===== config.mk =====
export PLATFORM = ihp-sg13g2
export DESIGN_NAME = serial_frame_tx
export DESIGN_NICKNAME = d
export VERILOG_FILES = /design/src/rtl/serial_pkg.sv /design/src/rtl/bit_timer.sv /design/src/rtl/serial_frame_tx.sv
export SDC_FILE = /design/constraint.sdc
export NUM_CORES = 1
export LEC_CHECK = 0
export ABC_AREA = 1
export BUFFER_PORTS_ARGS = -buffer_cell sg13g2_buf_4
export CAP_MARGIN = 10
export CORE_MARGIN = 18
export CORE_UTILIZATION = 40
export CTS_CLUSTER_SIZE = 8
export DETAILED_ROUTE_END_ITERATION = 10
export GPL_ROUTABILITY_DRIVEN = 0
export PLACE_DENSITY = 0.6
export SKIP_LAST_GASP = 1
export SYNTH_ARGS = -nofsm -noshare
export SYNTH_HDL_FRONTEND = slang
export SYNTH_SLANG_ARGS = --single-unit

===== constraint.sdc =====
create_clock -name CLK -period 2.6 [get_ports CLK]
set_clock_uncertainty 0.15 [all_clocks]
set_input_delay 0.52 -clock CLK [delete_from_list [all_inputs] [get_ports CLK]]
set_output_delay 0.52 -clock CLK [all_outputs]
set_load 0.02 [all_outputs]

===== src/rtl/serial_pkg.sv =====
// Shared serial-link definitions: FSM state encoding and line idle level,
// common to the transmitter and the DFF-sampled receiver.
package serial_pkg;

  typedef enum logic [1:0] {
    IDLE  = 2'd0,
    START = 2'd1,
    DATA  = 2'd2,
    STOP  = 2'd3
  } state_t;

  localparam logic LINE_IDLE = 1'b1;

endpackage


===== src/rtl/bit_timer.sv =====
// Serial bit-period divider: tick marks the last cycle of each DIV-cycle bit.
module bit_timer #(
  parameter int unsigned DIV = 4
) (
  input  logic CLK,
  input  logic RST,
  input  logic clear,
  input  logic enable,
  output logic tick
);

  localparam int unsigned CW = (DIV > 1) ? $clog2(DIV) : 1;

  logic [CW-1:0] count;

  assign tick = (count == CW'(DIV - 1));

  // Wraps to zero right after the tick cycle so the next bit starts clean.
  always_ff @(posedge CLK) begin
    if (RST || clear) begin
      count <= '0;
    end else if (enable) begin
      count <= tick ? '0 : count + CW'(1);
    end
  end

endmodule


===== src/rtl/serial_frame_tx.sv =====
// Serial frame transmitter: start bit, WIDTH data bits LSB-first, stop bit,
// each DIV cycles long, on a registered line that idles high.
module serial_frame_tx
  import serial_pkg::*;
#(
  parameter int unsigned WIDTH = 8,
  parameter int unsigned DIV   = 4
) (
  input  logic             CLK,
  input  logic             RST,
  input  logic [WIDTH-1:0] DIN,
  input  logic             LOAD,
  output logic             READY,
  output logic             SOUT,
  output logic             BUSY,
  output logic             DONE
);

  localparam int unsigned IDXW = $clog2(WIDTH + 1);

  state_t           state, state_d;
  logic [WIDTH-1:0] shift, shift_d;
  logic [IDXW-1:0]  idx, idx_d;
  logic             sout_d;
  logic             tick;
  logic             accept_c;

  assign accept_c = (state == IDLE) && LOAD;

  bit_timer #(.DIV(DIV)) u_bit_timer (
    .CLK    (CLK),
    .RST    (RST),
    .clear  (accept_c),
    .enable (state != IDLE),
    .tick   (tick)
  );

  // Status outputs decode registered state only; no path from LOAD or DIN.
  assign READY = (state == IDLE);
  assign BUSY  = (state != IDLE);
  assign DONE  = (state == STOP) && tick;

  always_ff @(posedge CLK) begin
    if (RST) begin
      state <= IDLE;
      shift <= '0;
      idx   <= '0;
      SOUT  <= LINE_IDLE;
    end else begin
      state <= state_d;
      shift <= shift_d;
      idx   <= idx_d;
      SOUT  <= sout_d;
    end
  end

  // Next-state logic; sout_d is the line level for the state being entered.
  always_comb begin
    state_d = state;
    shift_d = shift;
    idx_d   = idx;
    sout_d  = SOUT;
    case (state)
      IDLE: begin
        sout_d = LINE_IDLE;
        if (LOAD) begin
          state_d = START;
          shift_d = DIN;
          idx_d   = '0;
          sout_d  = ~LINE_IDLE;
        end
      end
      START: begin
        if (tick) begin
          state_d = DATA;
          idx_d   = '0;
          sout_d  = shift[0];
        end
      end
      DATA: begin
        if (tick) begin
          shift_d = shift >> 1;
          if (idx == IDXW'(WIDTH - 1)) begin
            state_d = STOP;
            sout_d  = LINE_IDLE;
          end else begin
            idx_d  = idx + IDXW'(1);
            sout_d = shift_d[0];
          end
        end
      end
      STOP: begin
        sout_d = LINE_IDLE;
        if (tick) begin
          state_d = IDLE;
        end
      end
      default: begin
        state_d = IDLE;
        sout_d  = LINE_IDLE;
      end
    endcase
  end

endmodule


==> impl_metrics.py, run 1 <==
metrics = {
    "global_routing": {
        "grt_use_total_pct": 4.353,
        "grt_pass1_wl_mm": 4.766,
        "antenna_found_initial": 0,
        "grt_pass1_vias": 828,
        "grt.overflow.total": 0,
        "grt_max_degree": 9,
    },
    "layout": {
        "fill_cells": 260,
        "layout.nets": 165,
        "final_util_pct": 49.67,
        "area_growth_pct": 21.41,
        "diodes": 0,
        "drive_gt1_share_pct": 20.65,
    },
    "synth": {
        "synth_mux_area_share_pct": 0,
        "synthSimpleGateAreaFrac_pct": 26.52,
        "yosysWarnings": 1,
        "synth_area_um2": 1704,
        "syn-mean-instance-area_um2": 14.56,
        "synth_comb_area_leader": "simple AND/OR/NAND/NOR gates",
        "ys_top_cells_by_count": "21 x a21oi_1, 17 x dfrbpq_1, 16 x nand2_1",
        "synth_cell_type_count": 20,
        "ys_ff_latch": 17,
        "synth_top_area_share_pct": 48.88,
        "yosysMostFrequentCell": "a21oi_1",
        "synthTopCellsByArea": "dfrbpq_1 49%, a21oi_1 11%, nand2_1 6.8%",
        "synth_top_area_cell": "dfrbpq_1",
        "synth_compound_area_share_pct": 17.36,
        "synth_xor_area_share_pct": 0,
        "synth-main-ff-cell": "dfrbpq_1",
        "netlist_instances": 117,
        "yosysSeqAreaShare_pct": 48.88,
    },
    "placed_design": {
        "place_hpwl_mm": 2.171,
        "port_buffers": 14,
        "pre_cts_ws_ns": 1.166,
    },
    "floorplan": {
        "coreArea_um2": 4164,
        "rows": 17,
        "pin_count": 15,
        "start_util_pct": 40.92,
        "num_tap_cells": 0,
        "die_x_um": 101.3,
        "dieArea_um2": 10250,
        "die_h_um": 101.3,
    },
    "critical_path": {
        "crit_chain": "nand2_1, inv_1, nand2_1, nor2_1, buf_4",
        "crit_path_top_delay_cell": "dfrbpq_1",
        "endpoint_kind": "output pin",
        "worstSetupPathType": "flip-flop to output pin",
        "startpoint_type": "flip-flop",
        "crit_top_cell": "nand2_1",
        "max_stage_delay_ns": 0.21,
        "reg2reg_depth": 9,
        "rrSetupSlack_ns": 1.29,
        "crit_fanout": 4,
        "cp.arrival_ns": 0.94,
        "reg2reg_to": "shift[1]$_SDFFE_PP0P_",
        "timing.rr.start": "state[1]$_SDFFE_PP0P_",
        "required_ns": 1.93,
    },
    "timing": {
        "hold_slack_ns": 0.1674,
        "finalCritPeriodShare_pct": 61.91,
        "fmax_mhz": 621.2,
        "slew_viol_final": 0,
        "hold_viol": 0,
        "setup_viol": 0,
        "final.setup.tns_ns": 0,
        "drv_fanout": 0,
        "post-route-min-period_ns": 1.610,
        "slew_headroom_pct": 92.36,
        "worst_pin_slew_ns": 0.1917,
        "rsz0062_at_grt": "false",
        "setup_slack_ns": 0.9903,
    },
    "clocking": {
        "clk_latency_ns": 0.19,
        "clkSlewWorstSetupHoldPaths_ns": 0.06,
        "holdBufCountCts": 0,
        "h-tree-depth": 2,
        "cts_sinks": 17,
        "post-cts-setup-buffer-count": 0,
        "ctsResizeCount": 0,
        "cts_buffer_depth": 2,
        "clockRootBuffer": "buf_2",
        "cts_tree": "done",
        "cts_buffers": 5,
    },
    "power_and_ir_drop": {
        "comb_power_share_pct": 10.3,
        "power.density_nw_per_um2": 259.2,
        "switchingPower_mw": 0.09940,
        "power.leakage_nw": 138.2,
        "power_frac_seq_pct": 70.2,
        "p_clk_share_pct": 19.6,
        "peakVddDrop_mv": 1.297,
        "swShare_pct": 18.54,
        "internal-power_mw": 0.4366,
    },
    "drt": {
        "wl_per_cell_um": 17.91,
        "drt_iter0_drc": 33,
        "drt-total-wl_mm": 2.776,
        "dr.pass1.iters": 4,
        "vias": 788,
        "vias_per_cell": 5.084,
        "postRouteAntennaNets": 0,
        "post-route-drc-count": 0,
    },
    "min_path": {
        "min_path_type": "flip-flop to flip-flop",
        "hold_depth": 2,
        "hold_end": "idx[2]$_SDFFE_PP0P_",
        "min-delay-start": "idx[2]$_SDFFE_PP0P_",
    },
    "flow_run": {
        "cap_violations": 0,
    },
    "run_status": {
        "status": "complete, no violations",
    },
}
==> how the worst max path moves through the flow <==
stage	endpoint	startpoint	slack [ns]
floorplan	DONE	u_bit_timer.count[0]$_SDFFE_PP0P_	1.33
detailed placement	shift[1]$_SDFFE_PP0P_	LOAD	1.17
global placement	shift[3]$_SDFFE_PP0P_	LOAD	1.19
finish	DONE	u_bit_timer.count[0]$_SDFFE_PP0P_	0.99
CTS	DONE	u_bit_timer.count[0]$_SDFFE_PP0P_	0.99
global route	DONE	u_bit_timer.count[0]$_SDFFE_PP0P_	0.91
==> flip-flops by register name, indices dropped and copies added, names as in the netlist <==
signal / count
SOUT: 1
idx: 4
shift: 8
state: 2
u_bit_timer.count: 2
==> kinds of logic (layout without fill, tap and decap cells) <==
group,after synthesis,in the layout
AND/OR/NAND/NOR,53,53
AO/OA/AOI/OAI,32,32
flip-flops,17,17
buffers and inverters,14,36
other,1,17
==> metrics by stage <==
stage / total power, mW / instance area (um2) / instances
after global routing: 0.5616 / 2068 / 155
after floorplan: 0.4171 / 1820 / 133
final: 0.5361 / 2068 / 155
after CTS: 0.5420 / 2068 / 155
after detailed placement: 0.4371 / 2007 / 147
after global placement: 0.4362 / 2007 / 147
==> final cells by class <==
type	instances	area (um2)	area share (%)
inverter	11	78.02	3.772
sequential	17	832.8	40.26
clock buffer	5	45.36	2.193
multi-input combinational	85	747.5	36.14
tie	17	123.4	5.965
timing repair buffer	17	225.0	10.88
clock inverter	3	16.33	0.7895
==> per-layer routing <==
layer   GRT usage [%]  wire length [um]  vias up
Metal1              -                 -      452
Metal4              0                26        0
Metal2          11.15              1556      330
Metal5              0                 0        -
Metal3          6.844              1193        6
==> cells in the final DEF (no fill, tap or decap) <==
master    count
dfrbpq_1     17
nor3_1        4
nand2_1      16
a21o_1        1
nor2_2        4
inv_4         3
buf_1         3
a22oi_1       1
inv_1        10
a21oi_1      21
o21ai_1       9
nand3_1       4
tiehi        17
inv_2         1
nor2b_2       1
buf_4        14
nor2b_1       8
nand2b_1      2
nand2_2       4
buf_2         5
nor2_1       10
==> worst max-delay path: cells and delay by family, from the launching register on <==
kind	cells	cell delay, ns
buf+inv	2	0.23
flops	1	0.21
simple gates	3	0.31
==> power by group through the flow <==
| stage | clock, mW | sequential (mW) | combinational, mW |
|---|---|---|---|
| after floorplan | 0 | 0.381 | 0.0360 |
| after global placement | 0 | 0.382 | 0.0543 |
| after detailed placement | 0 | 0.382 | 0.0552 |
| after CTS | 0.111 | 0.376 | 0.0553 |
| after global routing | 0.122 | 0.377 | 0.0629 |
| final | 0.105 | 0.376 | 0.0550 |
(Power assumes the default switching activity.)
==> run 2: changes to the inputs <==
PLACE_DENSITY = 0.62   (was 0.6)
clock period = 1.48 ns   (was 2.6 ns; I/O delays follow)
==> run 2 against run 1 <==
Net effect: global-route usage is 0.15 points lower; clock power rose by 71%; die area unchanged; count of clock-buffer cells in the layout did not move; critical path type unchanged; critical endpoint unchanged; largest power group unchanged.
==> impl_metrics.py, run 2 (synthesized netlist as in run 1, its figures left out) <==
metrics = {
    "flow_run": {
        "cap_violations": 0,
    },
    "critical_path": {
        "required_ns": 1.03,
        "rrSetupSlack_ns": 0.20,
        "startpoint_type": "flip-flop",
        "cp.arrival_ns": 0.90,
        "max_stage_delay_ns": 0.23,
        "crit_fanout": 4,
        "endpoint_kind": "output pin",
        "worstSetupPathType": "flip-flop to output pin",
        "crit_chain": "nand2_2, inv_1, nand2_1, nor2_1, buf_4",
        "crit_path_top_delay_cell": "dfrbpq_1",
    },
    "layout": {
        "max_flop_register": "shift",
        "drive_gt1_share_pct": 21.29,
        "area_growth_pct": 21.62,
        "largestRegisters": "shift x8, idx x4",
        "multiInputGateArea_um2": 751.2,
        "fill_cells": 259,
        "final_cells": 155,
        "layout_common_cells": "21 x a21oi_1, 17 x dfrbpq_1, 17 x tiehi",
        "final_area_um2": 2072,
        "largest_reg_flops": 8,
        "seq_area_um2": 832.8,
        "diodes": 0,
        "layout.nets": 165,
        "final_common_cell": "a21oi_1",
    },
    "floorplan": {
        "dieArea_um2": 10250,
        "start_util_pct": 40.92,
        "die_x_um": 101.3,
        "rows": 17,
        "coreArea_um2": 4164,
        "die_h_um": 101.3,
        "pin_count": 15,
        "num_tap_cells": 0,
    },
    "clocking": {
        "h-tree-depth": 2,
        "clk_latency_ns": 0.19,
        "cts_buffers": 5,
        "holdBufCountCts": 0,
        "post-cts-setup-buffer-count": 0,
        "cts_tree": "done",
        "cts_buffer_depth": 2,
        "ctsResizeCount": 0,
        "cts_sinks": 17,
        "clkSlewWorstSetupHoldPaths_ns": 0.05,
        "clockRootBuffer": "buf_2",
    },
    "drt": {
        "vias_per_cell": 5.168,
        "metal4_length_um": 83,
        "dr_wl_metal3_mm": 1.234,
        "post-route-drc-count": 0,
        "postRouteAntennaNets": 0,
        "dr.pass1.iters": 4,
        "drt-total-wl_mm": 2.729,
        "wl_per_cell_um": 17.61,
        "vias": 801,
        "drt-metal2-wl_mm": 1.412,
        "top_layer_used": "Metal4",
        "drt_iter0_drc": 76,
    },
    "power_and_ir_drop": {
        "power.leakage_nw": 137.9,
        "peakVddDrop_mv": 4.103,
        "power.density_nw_per_um2": 452.8,
    },
    "timing": {
        "post-route-min-period_ns": 1.343,
        "rsz0062_at_grt": "false",
        "finalCritPeriodShare_pct": 90.76,
        "hold_slack_ns": 0.1096,
        "hold_viol": 0,
        "fmax_mhz": 744.5,
        "drv_fanout": 0,
        "final.setup.tns_ns": 0,
        "slew_viol_final": 0,
        "slew_headroom_pct": 92.72,
        "worst_pin_slew_ns": 0.1825,
        "setup_viol": 0,
    },
    "global_routing": {
        "antenna_found_initial": 0,
        "grt.overflow.total": 0,
        "grt_pass1_vias": 792,
        "grt_max_degree": 9,
        "grt_use_total_pct": 4.203,
        "grt_pass1_wl_mm": 4.600,
    },
    "run_status": {
        "status": "complete, no violations",
    },
    "placed_design": {
        "place_hpwl_mm": 2.100,
        "postPlaceCellArea_um2": 2007,
        "placedCellCount": 147,
        "port_buffers": 14,
    },
    "min_path": {
        "min_path_type": "input pin to flip-flop",
    },
}
-- run 2: final timing paths --
path	from	endpoint	cells after the start
worst max-delay path	u_bit_timer.count[0]$_SDFFE_PP0P_	DONE	5
worst min register to register	idx[2]$_SDFFE_PP0P_	idx[2]$_SDFFE_PP0P_	2
worst max register to register	state[1]$_SDFFE_PP0P_	shift[3]$_SDFFE_PP0P_	9
worst min-delay path	RST	idx[1]$_SDFFE_PP0P_	2
-- run 2: power breakdown --
group | internal (mW) | total (mW) | switching (mW)
clock | 0.0731 | 0.180 | 0.107
combinational | 0.0439 | 0.0964 | 0.0526
sequential | 0.650 | 0.662 | 0.0113
total | 0.767 | 0.938 | 0.171
-- run 2: worst max-delay path: cells and delay by family (launching register included) --
kind	cells	cell delay, ns
AND/OR/NAND/NOR	3	0.28
flip-flops	1	0.23
buffers and inverters	2	0.21
-- run 2: metal layers --
layer	vias up	global-route usage, %
Metal5	-	0
Metal3	16	6.222
Metal2	333	11.29
Metal1	452	-
Metal4	0	0
-- run 2: layout make-up --
type / count / area share, %
multi-input combinational: 85 / 36.25
timing repair buffer: 17 / 10.86
clock buffer: 5 / 2.189
tie: 17 / 5.954
inverter: 11 / 3.765
sequential: 17 / 40.19
clock inverter: 3 / 0.7881
-- run 2: metrics by stage --
stage	utilization [%]	worst slack, ns	total power, mW
final	49.76	0.1368	0.9382
after global routing	49.76	0.01908	0.9793
after CTS	49.67	0.06898	0.9448
after detailed placement	48.19	0.2055	0.7667
after global placement	48.19	0.2808	0.7662
after floorplan	-	0.4350	0.7327
==> run 3: changes to the inputs <==
CORE_AREA = 18 18 81 84   (was not set)
CORE_MARGIN = not set   (was 18)
CORE_UTILIZATION = not set   (was 40)
DIE_AREA = 0 0 99 102   (was not set)
PLACE_DENSITY = 0.67   (was 0.62)
==> run 3 against run 2 <==
Net effect: combinational power up 1%; routed wire length up 3.9%; count of clock-buffer cells in the layout stayed put; via count decreased by 1.7%; hold slack got worse by 0.012 ns; die area down 1.5%; flip-flop and latch count unchanged; worst setup slack improved by 0.0020 ns; global-route usage rose by 0.30 points; cell area unchanged; clock power rose by 4%; critical path depth stayed put; largest power group unchanged.
==> impl_metrics.py, run 3 (synthesized netlist as in run 1, its figures left out) <==
metrics = {
    "layout": {
        "max_flop_register": "shift",
        "drive_gt1_share_pct": 21.29,
        "area_growth_pct": 21.62,
        "final_common_cell": "a21oi_1",
        "layout_common_cells": "21 x a21oi_1, 17 x dfrbpq_1, 17 x tiehi",
        "diodes": 0,
        "layout.nets": 165,
        "final_cells": 155,
        "largest_reg_flops": 8,
        "largestRegisters": "shift x8, idx x4",
        "fill_cells": 250,
    },
    "global_routing": {
        "use_metal2_pct": 11.66,
        "grt_pass1_vias": 815,
        "use_metal4_pct": 0,
        "grt.overflow.total": 0,
        "grt_max_degree": 9,
        "busiest_layer": "Metal2",
        "antenna_found_initial": 0,
        "metal3_usage_pct": 6.838,
        "grt_pass1_wl_mm": 4.852,
        "grt_use_total_pct": 4.506,
    },
    "drt": {
        "drt_iter0_drc": 90,
        "vias_per_cell": 5.077,
        "drt-total-wl_mm": 2.836,
        "dr.pass1.iters": 4,
        "vias": 787,
        "postRouteAntennaNets": 0,
        "post-route-drc-count": 0,
        "wl_per_cell_um": 18.30,
    },
    "critical_path": {
        "rrSetupSlack_ns": 0.19,
        "worstSetupPathType": "flip-flop to output pin",
        "startpoint_type": "flip-flop",
        "reg2reg_to": "shift[5]$_SDFFE_PP0P_",
        "endpoint_kind": "output pin",
        "timing.rr.start": "state[1]$_SDFFE_PP0P_",
        "crit_fanout": 4,
        "reg2reg_depth": 9,
        "required_ns": 1.03,
        "cp.arrival_ns": 0.90,
    },
    "placed_design": {
        "pre_cts_ws_ns": 0.2167,
        "place_hpwl_mm": 2.203,
        "placedCellCount": 147,
        "port_buffers": 14,
    },
    "floorplan": {
        "dieArea_um2": 10100,
        "rows": 17,
        "num_tap_cells": 0,
        "die_h_um": 102,
        "start_util_pct": 42.49,
        "coreArea_um2": 4010,
        "pin_count": 15,
        "die_x_um": 99,
    },
    "power_and_ir_drop": {
        "peakVddDrop_mv": 3.245,
        "power.leakage_nw": 129.2,
        "p_clk_share_pct": 19.8,
        "power_frac_seq_pct": 69.8,
        "power.density_nw_per_um2": 456.7,
        "switchingPower_mw": 0.1793,
        "p_total_mw": 0.9463,
        "comb_power_share_pct": 10.3,
        "swShare_pct": 18.95,
        "internal-power_mw": 0.7668,
    },
    "timing": {
        "drv_fanout": 0,
        "finalCritPeriodShare_pct": 90.62,
        "final.setup.tns_ns": 0,
        "setup_slack_ns": 0.1388,
        "setup_viol": 0,
        "slew_viol_final": 0,
        "rsz0062_at_grt": "false",
        "hold_viol": 0,
        "slew_headroom_pct": 92.51,
        "fmax_mhz": 745.6,
        "post-route-min-period_ns": 1.341,
        "worst_pin_slew_ns": 0.1877,
        "hold_slack_ns": 0.09804,
    },
    "min_path": {
        "hold_end": "shift[7]$_SDFFE_PP0P_",
        "hold_depth": 2,
        "min-delay-start": "RST",
        "min_path_type": "input pin to flip-flop",
    },
    "clocking": {
        "cts_buffer_depth": 2,
        "clkSlewWorstSetupHoldPaths_ns": 0.07,
        "cts_tree": "done",
        "clk_latency_ns": 0.20,
        "h-tree-depth": 2,
        "clockRootBuffer": "buf_2",
        "cts_buffers": 5,
        "cts_sinks": 17,
    },
    "run_status": {
        "status": "complete, no violations",
    },
    "flow_run": {
        "cap_violations": 0,
    },
}
## run 3: cell counts in the layout (fill, tap and decap cells not counted)
No cell type changed its count.
## run 3: worst max-delay path, cell delays in order, from the launching register on
cell,delay (ns)
dfrbpq_1,0.22
nand2_2,0.10
inv_1,0.07
nand2_1,0.07
nor2_1,0.10
buf_4,0.13
## run 3: through the flow
stage          utilization, %  area, um2
2_1_floorplan               -       1820
4_1_cts                 51.58       2068
3_5_place_dp            50.05       2007
5_1_grt                 51.67       2072
6_report                51.67       2072
3_3_place_gp            50.05       2007
## run 3: routing by layer
metal	share of wire [%]	wire length, um
Metal2	57	1617
Metal5	0	0
Metal4	2.0	56
Metal3	41	1162
## run 3: power groups by stage
stage,combinational (mW),clock [mW],sequential (mW)
2_1_floorplan,0.0633,0,0.669
3_3_place_gp,0.0954,0,0.671
3_5_place_dp,0.0971,0,0.671
4_1_cts,0.0975,0.196,0.660
5_1_grt,0.109,0.221,0.661
6_report,0.0977,0.188,0.661
## run 3: final cells by class
class	instances	area, um2	share of cell area [%]
clock buffer	5	45.36	2.189
clock inverter	3	16.33	0.7881
inverter	11	78.02	3.765
multi-input combinational	85	751.2	36.25
sequential	17	832.8	40.19
tie	17	123.4	5.954
timing repair buffer	17	225.0	10.86
## run 3: timing repair
action / CTS / global route
hold buffers: 0 / 0
resized for setup: 0 / 1
setup endpoints to repair: 0 / 1
setup buffers: 0 / 0
endpoints found under the hold margin: 0 / 0
## run 3: worst max-delay path by stage
stage	start	to	slack, ns	depth (start not counted)
floorplan	u_bit_timer.count[0]$_SDFFE_PP0P_	DONE	0.44	4
global placement	state[1]$_SDFFE_PP0P_	shift[4]$_SDFFE_PP0P_	0.24	9
detailed placement	state[1]$_SDFFE_PP0P_	shift[2]$_SDFFE_PP0P_	0.22	9
CTS	u_bit_timer.count[0]$_SDFFE_PP0P_	DONE	0.06	5
global route	u_bit_timer.count[0]$_SDFFE_PP0P_	DONE	0.01	5
finish	u_bit_timer.count[0]$_SDFFE_PP0P_	DONE	0.14	5
